$ cat src/rtl/demorgan_pipe.sv
// demorgan_pipe: two-stage valid/ready pipeline that evaluates both sides of a
// selectable De Morgan identity over WIDTH-bit operands, flags any disagreement
// between the two sides, and keeps saturating transaction and mismatch counts.
// fault_mask is XOR'd into the left-hand side so the error path can be exercised.
module demorgan_pipe #(
  parameter int WIDTH = 8,
  parameter int CNT_W = 16
) (
  input  logic             clk,
  input  logic             rst_n,
  input  logic             in_valid,
  output logic             in_ready,
  input  logic [WIDTH-1:0] a,
  input  logic [WIDTH-1:0] b,
  input  logic [1:0]       mode,
  input  logic [WIDTH-1:0] fault_mask,
  output logic             out_valid,
  input  logic             out_ready,
  output logic [WIDTH-1:0] y_lhs,
  output logic [WIDTH-1:0] y_rhs,
  output logic             mismatch,
  output logic [CNT_W-1:0] txn_count,
  output logic [CNT_W-1:0] err_count,
  input  logic             clear
);

  // Identity selected by the mode field of a beat.
  typedef enum logic [1:0] {
    MODE_NOR  = 2'd0,  // ~A & ~B   vs  ~(A | B)
    MODE_NAND = 2'd1,  // ~A | ~B   vs  ~(A & B)
    MODE_AND  = 2'd2,  //  A &  B   vs  ~(~A | ~B)
    MODE_OR   = 2'd3   //  A |  B   vs  ~(~A & ~B)
  } mode_e;

  // Stage 1 state
  logic             s1_valid_q, s1_valid_d;
  logic [WIDTH-1:0] s1_a_q, s1_b_q, s1_na_q, s1_nb_q;
  mode_e            s1_mode_q;

  // Stage 2 state (drives the outputs directly)
  logic             out_valid_q, out_valid_d;
  logic [WIDTH-1:0] y_lhs_q, y_lhs_d;
  logic [WIDTH-1:0] y_rhs_q, y_rhs_d;
  logic             mismatch_q, mismatch_d;

  // Counters
  logic [CNT_W-1:0] txn_q, txn_d;
  logic [CNT_W-1:0] err_q, err_d;

  logic             s2_adv;
  logic             in_fire;
  logic             out_fire;
  logic [WIDTH-1:0] lhs_raw, rhs_raw;

  // Stage 2 can take a new beat when it is empty or its beat is leaving now;
  // stage 1 can take one when it is empty or can hand its beat on.
  assign s2_adv   = !out_valid_q || out_ready;
  assign in_ready = !s1_valid_q || s2_adv;
  assign in_fire  = in_valid && in_ready;
  assign out_fire = out_valid_q && out_ready;

  // Stage 1 occupancy: refreshed whenever stage 1 is able to accept.
  always_comb begin
    s1_valid_d = in_ready ? in_valid : s1_valid_q;
  end

  // Stage 1 valid register.
  always_ff @(posedge clk or negedge rst_n) begin
    if (!rst_n) begin
      // NOTE: sequential state uses non-blocking assignments so every register
      // samples pre-edge values regardless of block evaluation order.
      s1_valid_q <= 1'b0;
    end else begin
      s1_valid_q <= s1_valid_d;
    end
  end

  // Stage 1 operand capture on an accepted beat.
  // NOTE: payload registers carry no reset; they are only observed while their
  // valid bit is set, and the valid bits are reset.
  always_ff @(posedge clk) begin
    if (in_fire) begin
      s1_a_q    <= a;
      s1_b_q    <= b;
      s1_na_q   <= ~a;
      s1_nb_q   <= ~b;
      s1_mode_q <= mode_e'(mode);
    end
  end

  // Evaluate both sides of the selected identity from the stage 1 registers.
  always_comb begin
    // NOTE: defaults first so every path assigns every output; no latches.
    lhs_raw = '0;
    rhs_raw = '0;
    unique case (s1_mode_q)
      MODE_NOR: begin
        lhs_raw = s1_na_q & s1_nb_q;
        rhs_raw = ~(s1_a_q | s1_b_q);
      end
      MODE_NAND: begin
        lhs_raw = s1_na_q | s1_nb_q;
        rhs_raw = ~(s1_a_q & s1_b_q);
      end
      MODE_AND: begin
        lhs_raw = s1_a_q & s1_b_q;
        rhs_raw = ~(s1_na_q | s1_nb_q);
      end
      MODE_OR: begin
        lhs_raw = s1_a_q | s1_b_q;
        rhs_raw = ~(s1_na_q & s1_nb_q);
      end
      default: begin
        lhs_raw = '0;
        rhs_raw = '0;
      end
    endcase
  end

  // Stage 2 next state: load on advance, otherwise hold so stalled results stay put.
  always_comb begin
    out_valid_d = s2_adv ? s1_valid_q : out_valid_q;
    y_lhs_d     = y_lhs_q;
    y_rhs_d     = y_rhs_q;
    mismatch_d  = mismatch_q;
    if (s2_adv && s1_valid_q) begin
      y_lhs_d    = lhs_raw ^ fault_mask;
      y_rhs_d    = rhs_raw;
      mismatch_d = |((lhs_raw ^ fault_mask) ^ rhs_raw);
    end
  end

  // Stage 2 result registers.
  always_ff @(posedge clk or negedge rst_n) begin
    if (!rst_n) begin
      out_valid_q <= 1'b0;
      y_lhs_q     <= '0;
      y_rhs_q     <= '0;
      mismatch_q  <= 1'b0;
    end else begin
      out_valid_q <= out_valid_d;
      y_lhs_q     <= y_lhs_d;
      y_rhs_q     <= y_rhs_d;
      mismatch_q  <= mismatch_d;
    end
  end

  // Counter next state: clear has priority, increments stop at all-ones.
  always_comb begin
    txn_d = txn_q;
    err_d = err_q;
    if (clear) begin
      txn_d = '0;
      err_d = '0;
    end else if (out_fire) begin
      if (txn_q != '1)
        txn_d = txn_q + CNT_W'(1);
      if (mismatch_q && (err_q != '1))
        err_d = err_q + CNT_W'(1);
    end
  end

  // Counter registers.
  always_ff @(posedge clk or negedge rst_n) begin
    if (!rst_n) begin
      txn_q <= '0;
      err_q <= '0;
    end else begin
      txn_q <= txn_d;
      err_q <= err_d;
    end
  end

  assign out_valid = out_valid_q;
  assign y_lhs     = y_lhs_q;
  assign y_rhs     = y_rhs_q;
  assign mismatch  = mismatch_q;
  assign txn_count = txn_q;
  assign err_count = err_q;

endmodule

$ cat config.mk
export PLATFORM = ihp-sg13g2
export DESIGN_NAME = demorgan_pipe
export DESIGN_NICKNAME = d
export VERILOG_FILES = /design/src/rtl/demorgan_pipe.sv
export SDC_FILE = /design/constraint.sdc
export NUM_CORES = 1
export LEC_CHECK = 0
export BUFFER_PORTS_ARGS = -buffer_cell sg13g2_buf_2
export CAP_MARGIN = 20
export CORE_ASPECT_RATIO = 1.4
export CORE_MARGIN = 20
export CORE_UTILIZATION = 40
export DETAILED_ROUTE_END_ITERATION = 8
export SLEW_MARGIN = 10
export SYNTH_ARGS = -nofsm -noshare
export SYNTH_HDL_FRONTEND = slang
export SYNTH_SLANG_ARGS = --single-unit
$ cat constraint.sdc
create_clock -name clk -period 1.6 [get_ports clk]
set_input_delay 0.24 -clock clk [delete_from_list [all_inputs] [get_ports clk]]
set_output_delay 0.24 -clock clk [all_outputs]
set_load 0.02 [all_outputs]
# ---- Word-level counts from Yosys, hierarchy flattened
# Index checks and enable logic that the tools add are counted.
dict set report totals {
  regBits 85
  latchBits 0
  mem_bits_rw 0
  rom_bits 0
  output_inout_bits 51
  elab_cells 54
  mem_count 0
}
dict set report op_classes {
  add_sub_neg 2
  mul 0
  n_div 0
  n_lt_le_gt_ge 0
  n_eq_ne 5
  shifts 0
  muxes 8
  bitwise 12
  reduce_logical 15
}
# cell n
set ops {}
lappend ops {{$mux 16} 6}
lappend ops {{$pmux 8 s4} 2}
lappend ops {{$not 8->8} 6}
lappend ops {{$add 16x1->16 const B} 2}
lappend ops {{$ne 16x16->1 const B} 2}
lappend ops {{$and 8x8->8} 2}
lappend ops {{$or 8x8->8} 2}
lappend ops {{$xor 8x8->8} 2}
lappend ops {{$reduce_or 8->1} 1}
lappend ops {{$reduce_bool 2->1} 3}
lappend ops {{$eq 2x2->1 const B} 2}
lappend ops {{$logic_and 1x1->1} 4}
lappend ops {{$reduce_and 2->1} 2}
lappend ops {{$eq 2x1->1 const B} 1}
lappend ops {{$logic_not 1->1} 2}
lappend ops {{$logic_not 2->1} 1}
lappend ops {{$logic_or 1x1->1} 2}

# ---- Longest topological paths before layout
# Gate-level depths: netlist of run 1.
dict set report logic_depth {
  depth_word 5
  ltp_mapped 9
}

# ---- Worst setup path after synthesis of run 1
# No wires, ideal clock.
dict set report synth_timing {
  kind {register to register}
  from {register err_q[0], in the netlist err_count[0]}
  to {register err_q[10], in the netlist err_count[10]}
  arrival_ns 1.233
  setup_slack_ns 0.247
  stages_incl_launch_ff 9
  path_buffers 1
  synth_period_minus_slack_ns 1.353
  path_cell_list {dfrbpq_1 > buf_8 > and4_1 > nand4_1 > nand2b_2 > nor2b_2 > nand4_1 > xor2_1 > nor2_2}
}
dict set report synth_between {
  elab_chain_len 4
  word_cells_on_any_way 8
}
# element line
set synth_lines {}
lappend synth_lines {{from (decl)} 48} ;# logic [CNT_W-1:0] err_q, err_d;
lappend synth_lines {{from (signal assigned)} 170} ;# err_q <= err_d;
lappend synth_lines {{$add 16x1->16 or $ne 16x16->1 (tied branches)} {159, 158}}
lappend synth_lines {{$mux 16 or $logic_and 1x1->1 (tied branches)} 158} ;# if (mismatch_q && (err_q != '1))
lappend synth_lines {{$mux 16 or $reduce_bool 2->1 (tied branches)} -}
lappend synth_lines {{$mux 16 or $reduce_and 2->1 (tied branches)} -}
# Several ways; a longest one is shown, not always the timed one. The select of a mux whose other input is x is not followed.
# A chain may end at the register's enable or synchronous reset.

# ---- Worst setup path after layout of run 1
dict set report layout_timing {
  from {register s1_mode_q[1]}
  to {register mismatch_q, in the netlist mismatch}
}
dict set report layout_between {
  elab_chain_len 5
  word_cells_on_any_way 9
}
# element line
set layout_lines {}
lappend layout_lines {{from (decl)} 38} ;# mode_e s1_mode_q;
lappend layout_lines {{from (signal assigned)} 87} ;# s1_mode_q <= mode_e'(mode);
lappend layout_lines {{$eq 2x2->1, or another cell as far along} 96} ;# unique case (s1_mode_q)
lappend layout_lines {{$pmux 8 s4} 96}
lappend layout_lines {{$xor 8x8->8} 129} ;# mismatch_d = |((lhs_raw ^ fault_mask) ^ rhs_raw);
lappend layout_lines {{$xor 8x8->8 *} 129}
lappend layout_lines {{$reduce_or 8->1 *} 129}
lappend layout_lines {{to (signal assigned)} 144} ;# mismatch_q <= mismatch_d;
lappend layout_lines {{to (decl)} 44} ;# logic mismatch_q, mismatch_d;
# Mark *: on every way between the ends. The rest lies on a longest branch, timed or not.

==> results of run 1 <==
## kinds of logic after synthesis
kind of cell / Yosys count
buf+inv: 33
compound gates: 79
xor+xnor: 35
simple gates: 177
mux: 32
other cells: 1
flops: 85
## final cells by class
class	count	area, µm²	share of cell area
flip-flops and latches	85	4160	0.430
multi-input cells	323	3340	0.345
repair buffers	118	1050	0.109
clock buffers	17	749	0.0774
tie cells	34	247	0.0255
inverters	13	72.6	0.00750
clock inverters	11	59.9	0.00619
## registers in the layout (all words and copies together), names as in the netlist, 2 cells and up
register and count:
s1_mode_q 2, err_count 16, y_lhs 8, s1_nb_q 8
txn_count 16, s1_na_q 8, y_rhs 8, s1_a_q 8
s1_b_q 8
## through the flow
| stage | util | power, mW |
|---|---|---|
| floorplan | - | 3.86 |
| global placement | 0.477 | 4.16 |
| detailed placement | 0.477 | 4.18 |
| CTS | 0.521 | 6.41 |
| global route | 0.521 | 6.61 |
| finish | 0.521 | 6.34 |
## final timing paths
| kind | to | cells after the start | slack, ns |
|---|---|---|---|
| max | mismatch | 8 | 0.18 |
| min | s1_nb_q[5] | 2 | 0.09 |
| max reg2reg | mismatch | 8 | 0.18 |
| min reg2reg | y_lhs[7] | 2 | 0.28 |
| max in group asynchronous | err_count[10] | 3 | 0.94 |
| min in group asynchronous | txn_count[9] | 1 | 0.19 |
## power by group through the flow
stage          clock [mW]  sequential [mW]  combinational, mW
6_report             2.20             3.32              0.828
5_1_grt              2.33             3.34              0.928
4_1_cts              2.25             3.32              0.840
3_5_place_dp            0             3.34              0.838
3_3_place_gp            0             3.34              0.819
2_1_floorplan           0             3.38              0.483
## routing by layer
layer | vias up | part of all wire | global-route usage
Metal1 | 1845 | - | -
Metal2 | 1466 | 0.55 | 0.152
Metal3 | 38 | 0.44 | 0.0992
Metal4 | 0 | 0.011 | 0
Metal5 | - | 0 | 0
## cell usage after synthesis (6+ instances only)
cell and count:
mux2_1 32, inv_1 12, xor2_1 19, nand3_1 16, xnor2_1 16, nand4_1 8
buf_2 6, dfrbpq_1 85, buf_1 13, o21ai_1 35, or3_1 6, nor3_1 13
nor2_1 55, a21oi_1 39, nand2_1 54
## placed cells by master, fill, tap and decap left out
cell type,count
or2_1,3
nor2_1,55
nand2_1,54
and3_1,4
nor3_1,13
nand2b_2,1
buf_1,30
nand3_1,16
xor2_1,19
buf_16,16
nor3_2,1
and2_1,1
nor2_2,1
and4_1,5
xnor2_1,16
nor4_1,2
nor2b_2,1
nand4_1,8
or3_1,6
buf_2,85
nand2b_1,3
tiehi,34
buf_4,1
buf_8,3
o21ai_1,35
nor2b_1,1
dfrbpq_1,85
nand3b_1,2
mux2_1,32
inv_1,23
a21oi_1,39
a22oi_1,1
inv_2,1
a21o_1,4
## worst reg2reg max path, stage by stage (launching register included)
cell and delay (ns):
dfrbpq_1 0.23, buf_1 0.20, buf_1 0.21, nor3_1 0.08, a21oi_1 0.09, xnor2_1 0.13
xnor2_1 0.09, nor3_1 0.17, a22oi_1 0.09
==> flow_metrics.py, run 1 <==
metrics = {
    "run_status": {
        "status": "finished with violations",
        "violations": "max-fanout violations",
    },
    "pwr": {
        "power_frac_seq": 0.523,
        "leakagePower_nw": 614,
        "p_int_mw": 5.08,
        "comb_power_share": 0.131,
        "p_sw_frac": 0.199,
        "cellPowerDensity_nw_per_um2": 655,
        "p_switching_mw": 1.26,
        "peakVddDrop_mv": 8.42,
        "power_frac_clock": 0.347,
    },
    "synthesis": {
        "synth.top_cell.area_share": 0.537,
        "synth-compound-area-share": 0.0945,
        "synth.avg_cell_area_um2": 17.5,
        "synth_comb_area_leader": "simple AND/OR/NAND/NOR gates",
        "synth-xor-area-share": 0.0655,
        "muxShareOfSynthArea": 0.0749,
        "ys.flop_type": "dfrbpq_1",
        "synth_area_leader_cell": "dfrbpq_1",
        "synth_seq_area_share": 0.537,
        "synth_simple_gate_area_frac": 0.195,
        "syn_inst": 442,
        "yosys-top-cells-area": "dfrbpq_1 (54%), mux2_1 (7.5%), nor2_1 (5.1%)",
        "yosys_warnings": 1,
        "synth.distinct_cells": 32,
        "synth.cell_area_um2": 7750,
        "synth_seq_cells": 85,
    },
    "route": {
        "dr_total_vias": 3349,
        "drt-metal2-wl_um": 7780,
        "wl_per_cell_um": 23.5,
        "drc": 0,
        "wl_um": 14100,
        "wl_metal4_um": 158,
        "route.metal3.wl_um": 6160,
        "drt.antenna.violating_nets": 0,
        "first_pass_iters": 4,
        "drt_iter0_drc": 149,
        "viasPerCell": 5.57,
    },
    "finish": {
        "layout.nets": 623,
        "final_cells": 601,
        "nFillCells": 1060,
        "layout-drive-gt1-share": 0.183,
        "diodes": 0,
        "area_growth_pct": 24.9,
        "design_area_um2": 9680,
    },
    "timing": {
        "relSlewSlack": 0.883,
        "grt_setup_unrepaired": "no",
        "min_period_over_period": 0.887,
        "drv_slew": 0,
        "finClkSkew_ns": 0.00596,
        "tightestPinTransition_ns": 0.294,
        "post-route-min-period_ns": 1.42,
        "setup_slack_ns": 0.181,
        "drv_fanout": 1,
        "hold_viol": 0,
        "hold_slack_ns": 0.0949,
        "fmax_mhz": 705,
        "tns_ns": 0,
        "setup_viol": 0,
    },
    "critical_path": {
        "worstPathRequired_ns": 1.76,
        "cp-start-kind": "flip-flop",
        "slowest_delay_ns": 0.23,
        "critical_path.startpoint": "s1_mode_q[1]",
        "cpLargestDelayFamily": "buffers and inverters",
        "critPathMaxFanout": 8,
        "worstSetupPathType": "reg2reg",
        "end_kind": "flip-flop",
        "crit_chain": "buf_1 -> buf_1 -> nor3_1 -> a21oi_1 -> xnor2_1 -> xnor2_1 -> nor3_1 -> a22oi_1",
        "worstReg2RegStart": "s1_mode_q[1]",
        "crit_buf_inv": 2,
        "cpMaxStageDelayCell": "dfrbpq_1",
        "cp.arrival_ns": 1.58,
    },
    "placement": {
        "place_area_um2": 8870,
        "placed_cells": 573,
        "gp_congestion": 0.528,
        "portBuffers": 81,
        "dp_hpwl_um": 11200,
        "dpl_worst_slack_ns": 0.192,
    },
    "floorplan": {
        "die_area_um2": 32300,
        "dieWidth_um": 158,
        "taps": 0,
        "rows": 42,
        "ios": 82,
        "initial_utilization": 0.417,
        "die_y_um": 205,
        "core_um2": 18600,
    },
    "clock_network": {
        "clk_latency_ns": 0.30,
        "clkSinkCount": 85,
        "postCtsSetupBuffers": 0,
        "cts_resized": 0,
        "cts_buffers": 17,
        "cts_buffer_depth": 2,
        "cts_tree": "built",
        "cts-htree-levels": 4,
        "clk_pin_slew_ns": 0.03,
        "cts_hold_buf": 0,
        "cts_root_buf": "buf_8",
    },
    "global_routing": {
        "antenna_found_initial": 0,
        "grt_use_total": 0.0615,
        "grt.overflow.total": 0,
        "grt_pass1_wl_um": 22300,
        "grt_pass1_vias": 3569,
        "grt_max_degree": 17,
    },
    "hold_path": {
        "min_from": "b[5]",
        "hp-class": "in2reg",
    },
    "job": {
        "drv_cap": 0,
    },
}
No activity file was read; power rests on OpenSTA's default activity.
==> run 2, diff against run 1 <==
--- a/config.mk
+++ b/config.mk
@@ -11,6 +11,8 @@
 export CORE_MARGIN = 20
 export CORE_UTILIZATION = 40
 export DETAILED_ROUTE_END_ITERATION = 8
+export MAX_ROUTING_LAYER = Metal4
+export SKIP_LAST_GASP = 1
 export SLEW_MARGIN = 10
 export SYNTH_ARGS = -nofsm -noshare
 export SYNTH_HDL_FRONTEND = slang
==> flow_metrics.py, run 2 (synthesis results as in run 1) <==
metrics = {
    "run_status": {
        "status": "finished with violations",
        "violations": "max-fanout violations",
    },
    "route": {
        "drt_iter0_drc": 160,
        "viasPerCell": 5.59,
        "drt-metal2-wl_um": 7700,
        "wl_metal4_um": 219,
        "wl_um": 14100,
        "first_pass_iters": 4,
        "dr_total_vias": 3361,
        "drc": 0,
        "wl_per_cell_um": 23.4,
        "drt.antenna.violating_nets": 0,
        "route.metal3.wl_um": 6160,
    },
    "global_routing": {
        "grt_pass1_wl_um": 22400,
        "antenna_found_initial": 0,
        "grt_use_total": 0.0850,
        "grt.overflow.total": 0,
        "grt_pass1_vias": 3578,
        "grt_max_degree": 17,
    },
    "pwr": {
        "p_int_mw": 5.08,
        "p_switching_mw": 1.27,
        "leakagePower_nw": 614,
        "power_frac_clock": 0.347,
        "power_mw": 6.34,
        "comb_power_share": 0.130,
        "p_sw_frac": 0.200,
        "power_frac_seq": 0.523,
        "cellPowerDensity_nw_per_um2": 655,
        "peakVddDrop_mv": 8.42,
    },
    "clock_network": {
        "cts-htree-levels": 4,
        "cts_resized": 0,
        "clk_latency_ns": 0.30,
        "postCtsSetupBuffers": 0,
        "cts_root_buf": "buf_8",
        "cts_buffers": 17,
        "cts_buffer_depth": 2,
        "clkSinkCount": 85,
        "clk_pin_slew_ns": 0.03,
        "cts_tree": "built",
        "cts_hold_buf": 0,
    },
    "finish": {
        "diodes": 0,
        "register_area_um2": 4160,
        "layout.nets": 623,
        "finalCoreUtilization": 0.521,
        "layout_common_cells": "dfrbpq_1 (85), buf_2 (85), nor2_1 (55), nand2_1 (54), a21oi_1 (39)",
        "multi_input_area_um2": 3340,
        "nFillCells": 1060,
        "area_growth_pct": 24.9,
        "layout-drive-gt1-share": 0.183,
    },
    "timing": {
        "hold_slack_ns": 0.0943,
        "finClkSkew_ns": 0.00641,
        "fmax_mhz": 707,
        "relSlewSlack": 0.886,
        "drv_fanout": 1,
        "setup_slack_ns": 0.186,
        "tns_ns": 0,
        "grt_setup_unrepaired": "no",
        "drv_slew": 0,
        "tightestPinTransition_ns": 0.285,
        "min_period_over_period": 0.884,
        "post-route-min-period_ns": 1.41,
        "setup_viol": 0,
        "hold_viol": 0,
    },
    "floorplan": {
        "taps": 0,
        "die_area_um2": 32300,
        "core_um2": 18600,
        "rows": 42,
        "dieWidth_um": 158,
        "die_y_um": 205,
        "ios": 82,
        "initial_utilization": 0.417,
    },
    "critical_path": {
        "worstSetupPathType": "reg2reg",
        "worstPathRequired_ns": 1.76,
        "cp-start-kind": "flip-flop",
        "r2r_cells": 8,
        "r2r_slack_ns": 0.19,
        "r2r_end": "mismatch",
        "end_kind": "flip-flop",
        "cp.arrival_ns": 1.58,
        "critPathMaxFanout": 8,
        "worstReg2RegStart": "s1_mode_q[1]",
    },
    "placement": {
        "portBuffers": 81,
        "dp_hpwl_um": 11200,
        "dpl_worst_slack_ns": 0.192,
        "gp_congestion": 0.657,
    },
    "hold_path": {
        "min_from": "b[5]",
        "hp-class": "in2reg",
        "min_path_cells": 2,
        "min_to": "s1_nb_q[5]",
    },
    "job": {
        "drv_cap": 0,
    },
}
run 2: cell counts in the layout (fill, tap and decap cells not counted):
Identical to the previous run, type by type.
run 2: layout make-up:
class | count | area share
sequential | 85 | 0.430
timing repair buffer | 118 | 0.109
multi-input combinational | 323 | 0.345
clock buffer | 17 | 0.0774
inverter | 13 | 0.00750
clock inverter | 11 | 0.00619
tie | 34 | 0.0255
run 2: worst max path at each step:
| stage | cells after the start | slack (ns) | from | end |
|---|---|---|---|---|
| after floorplan | 8 | 0.25 | err_count[0] | err_count[10] |
| after global placement | 8 | 0.19 | s1_mode_q[1] | mismatch |
| after detailed placement | 9 | 0.19 | s1_mode_q[0] | mismatch |
| after CTS | 8 | 0.17 | s1_mode_q[1] | mismatch |
| after global routing | 8 | 0.05 | s1_mode_q[1] | mismatch |
| final | 8 | 0.19 | s1_mode_q[1] | mismatch |
run 2: layer usage:
layer,global-route usage,vias up,share of wire
Metal5,-,-,0
Metal4,0,0,0.016
Metal1,-,1847,-
Metal3,0.0987,50,0.44
Metal2,0.153,1464,0.55
run 2: power groups by stage:
stage / sequential, mW / clock, mW / combinational [mW]
2_1_floorplan: 3.38 / 0 / 0.483
3_3_place_gp: 3.34 / 0 / 0.819
3_5_place_dp: 3.34 / 0 / 0.838
4_1_cts: 3.32 / 2.25 / 0.840
5_1_grt: 3.34 / 2.33 / 0.928
6_report: 3.32 / 2.20 / 0.828
run 2: worst max-delay path: stages (launching register included):
cell	delay, ns
dfrbpq_1	0.23
buf_1	0.20
buf_1	0.21
nor3_1	0.08
a21oi_1	0.09
xnor2_1	0.13
xnor2_1	0.09
nor3_1	0.17
a22oi_1	0.09
run 2: metrics by stage:
| stage | instance area, µm² | instances |
|---|---|---|
| detailed placement | 8870 | 573 |
| floorplan | 7990 | 475 |
| CTS | 9680 | 601 |
| global route | 9680 | 601 |
| global placement | 8870 | 573 |
| finish | 9680 | 601 |
==> run 3, diff against run 2 <==
==> constraint.sdc (replaced) <==
create_clock -name clk -period 1.2 [get_ports clk]
set_input_delay 0.18 -clock clk [delete_from_list [all_inputs] [get_ports clk]]
set_output_delay 0.18 -clock clk [all_outputs]
set_load 0.02 [all_outputs]
==> flow_metrics.py, run 3 (synthesis results as in run 1) <==
metrics = {
    "run_status": {
        "status": "finished with violations",
        "violations": "max-fanout violations",
    },
    "clock_network": {
        "cts_buffers": 17,
        "cts_buffer_depth": 2,
        "clkSinkCount": 85,
        "cts_tree": "built",
        "clk_latency_ns": 0.29,
        "cts_root_buf": "buf_8",
        "cts_hold_buf": 0,
        "cts-htree-levels": 4,
        "clk_pin_slew_ns": 0.03,
    },
    "finish": {
        "diodes": 0,
        "finalCoreUtilization": 0.558,
        "area_growth_pct": 33.8,
        "layout.nets": 685,
        "nFillCells": 1032,
        "layout-drive-gt1-share": 0.222,
        "layout_common_cells": "buf_2 (91), buf_1 (85), dfrbpq_1 (78), nand2_1 (51), nor2_1 (48)",
        "mostFrequentLayoutCell": "buf_2",
    },
    "critical_path": {
        "timing.critical_path.mode_cell": "nand4_1",
        "cp.arrival_ns": 1.37,
        "worstPathRequired_ns": 1.37,
        "worstSetupPathType": "reg2reg",
        "cpMaxStageDelayCell": "dfrbpq_1",
        "slowest_delay_ns": 0.18,
        "crit_chain": "and4_1 -> nand4_1 -> nand2b_2 -> nor2b_2 -> nand4_1 -> xor2_1 -> nor2_2",
        "end_kind": "flip-flop",
        "cp-start-kind": "flip-flop",
        "critPathMaxFanout": 4,
    },
    "route": {
        "drt.antenna.violating_nets": 0,
        "first_pass_iters": 4,
        "wl_per_cell_um": 22.3,
        "dr_total_vias": 3606,
        "drt_iter0_drc": 149,
        "drc": 0,
        "viasPerCell": 5.41,
        "wl_um": 14800,
    },
    "placement": {
        "dpl_worst_slack_ns": -0.0654,
        "gp_congestion": 0.636,
        "portBuffers": 81,
        "dp_hpwl_um": 11400,
    },
    "timing": {
        "fmax_mhz": 837,
        "grt_setup_unrepaired": "yes",
        "setup_slack_ns": 0.00509,
        "drv_slew": 0,
        "tns_ns": 0,
        "hold_viol": 0,
        "post-route-min-period_ns": 1.19,
        "finClkSkew_ns": 0.00219,
        "setup_viol": 0,
        "drv_fanout": 1,
        "min_period_over_period": 0.996,
        "relSlewSlack": 0.910,
        "hold_slack_ns": 0.0309,
        "tightestPinTransition_ns": 0.225,
    },
    "floorplan": {
        "die_y_um": 205,
        "rows": 42,
        "taps": 0,
        "dieWidth_um": 158,
        "die_area_um2": 32300,
        "core_um2": 18600,
        "ios": 82,
        "initial_utilization": 0.417,
    },
    "global_routing": {
        "grt_use_total": 0.0888,
        "grt.overflow.total": 0,
        "grt_pass1_vias": 3777,
        "grt_max_degree": 17,
        "grt_pass1_wl_um": 23700,
        "antenna_found_initial": 0,
    },
    "hold_path": {
        "hp-class": "in2reg",
    },
    "pwr": {
        "power_mw": 8.65,
        "leakagePower_nw": 580,
        "peakVddDrop_mv": 8.19,
        "cellPowerDensity_nw_per_um2": 834,
    },
    "job": {
        "drv_cap": 0,
    },
}
## run 3: cell count changes in the layout (fill, tap and decap cells not counted), sizes merged
cell | before | now
buf | 135 | 201
## run 3: worst paths after layout
path	start	end	slack, ns	cells past startpoint
min reg2reg	y_rhs[0]	y_rhs[0]	0.28	2
min	a[6]	s1_na_q[6]	0.03	2
max reg2reg	err_count[1]	err_count[10]	0.005	7
max in group asynchronous	rst_n	y_lhs[3]	0.70	3
min in group asynchronous	rst_n	txn_count[14]	0.13	1
max	err_count[1]	err_count[10]	0.005	7
## run 3: metrics by stage
| step | std cells | cell area (µm²) |
|---|---|---|
| after global routing | 667 | 10400 |
| after global placement | 619 | 9260 |
| after CTS | 652 | 10100 |
| after floorplan | 475 | 8000 |
| after detailed placement | 620 | 9270 |
| final | 667 | 10400 |
## run 3: report_power, final
group          internal, mW  switching [mW]
combinational         0.586           0.662
sequential             4.26           0.164
clock                  2.06           0.929
total                  6.90            1.75
## run 3: cell type report
| class | instances | area (µm²) | area share |
|---|---|---|---|
| flip-flops and latches | 85 | 4180 | 0.403 |
| multi-input cells | 323 | 3440 | 0.332 |
| repair buffers | 180 | 1590 | 0.154 |
| clock buffers | 21 | 778 | 0.0751 |
| tie cells | 34 | 247 | 0.0238 |
| inverters | 13 | 72.6 | 0.00700 |
| clock inverters | 11 | 59.9 | 0.00577 |
## run 3: critical path: cells and delay by family (launching register included)
family        cells  cell delay, ns
simple gates      6            0.78
flops             1            0.18
xor+xnor          1            0.13
## run 3: per-layer routing
layer   up-vias  routed length (µm)  track usage
Metal1     1980                   -            -
Metal2     1586                8180        0.162
Metal3       40                6460        0.101
Metal4        0                 198            0
Metal5        -                   0            -
## run 3: what timing repair did
action                     CTS  global route
gates cloned                 0             0
pin swaps                    7            21
setup buffers                0            15
resized for setup            8            21
setup endpoints to repair    4            30
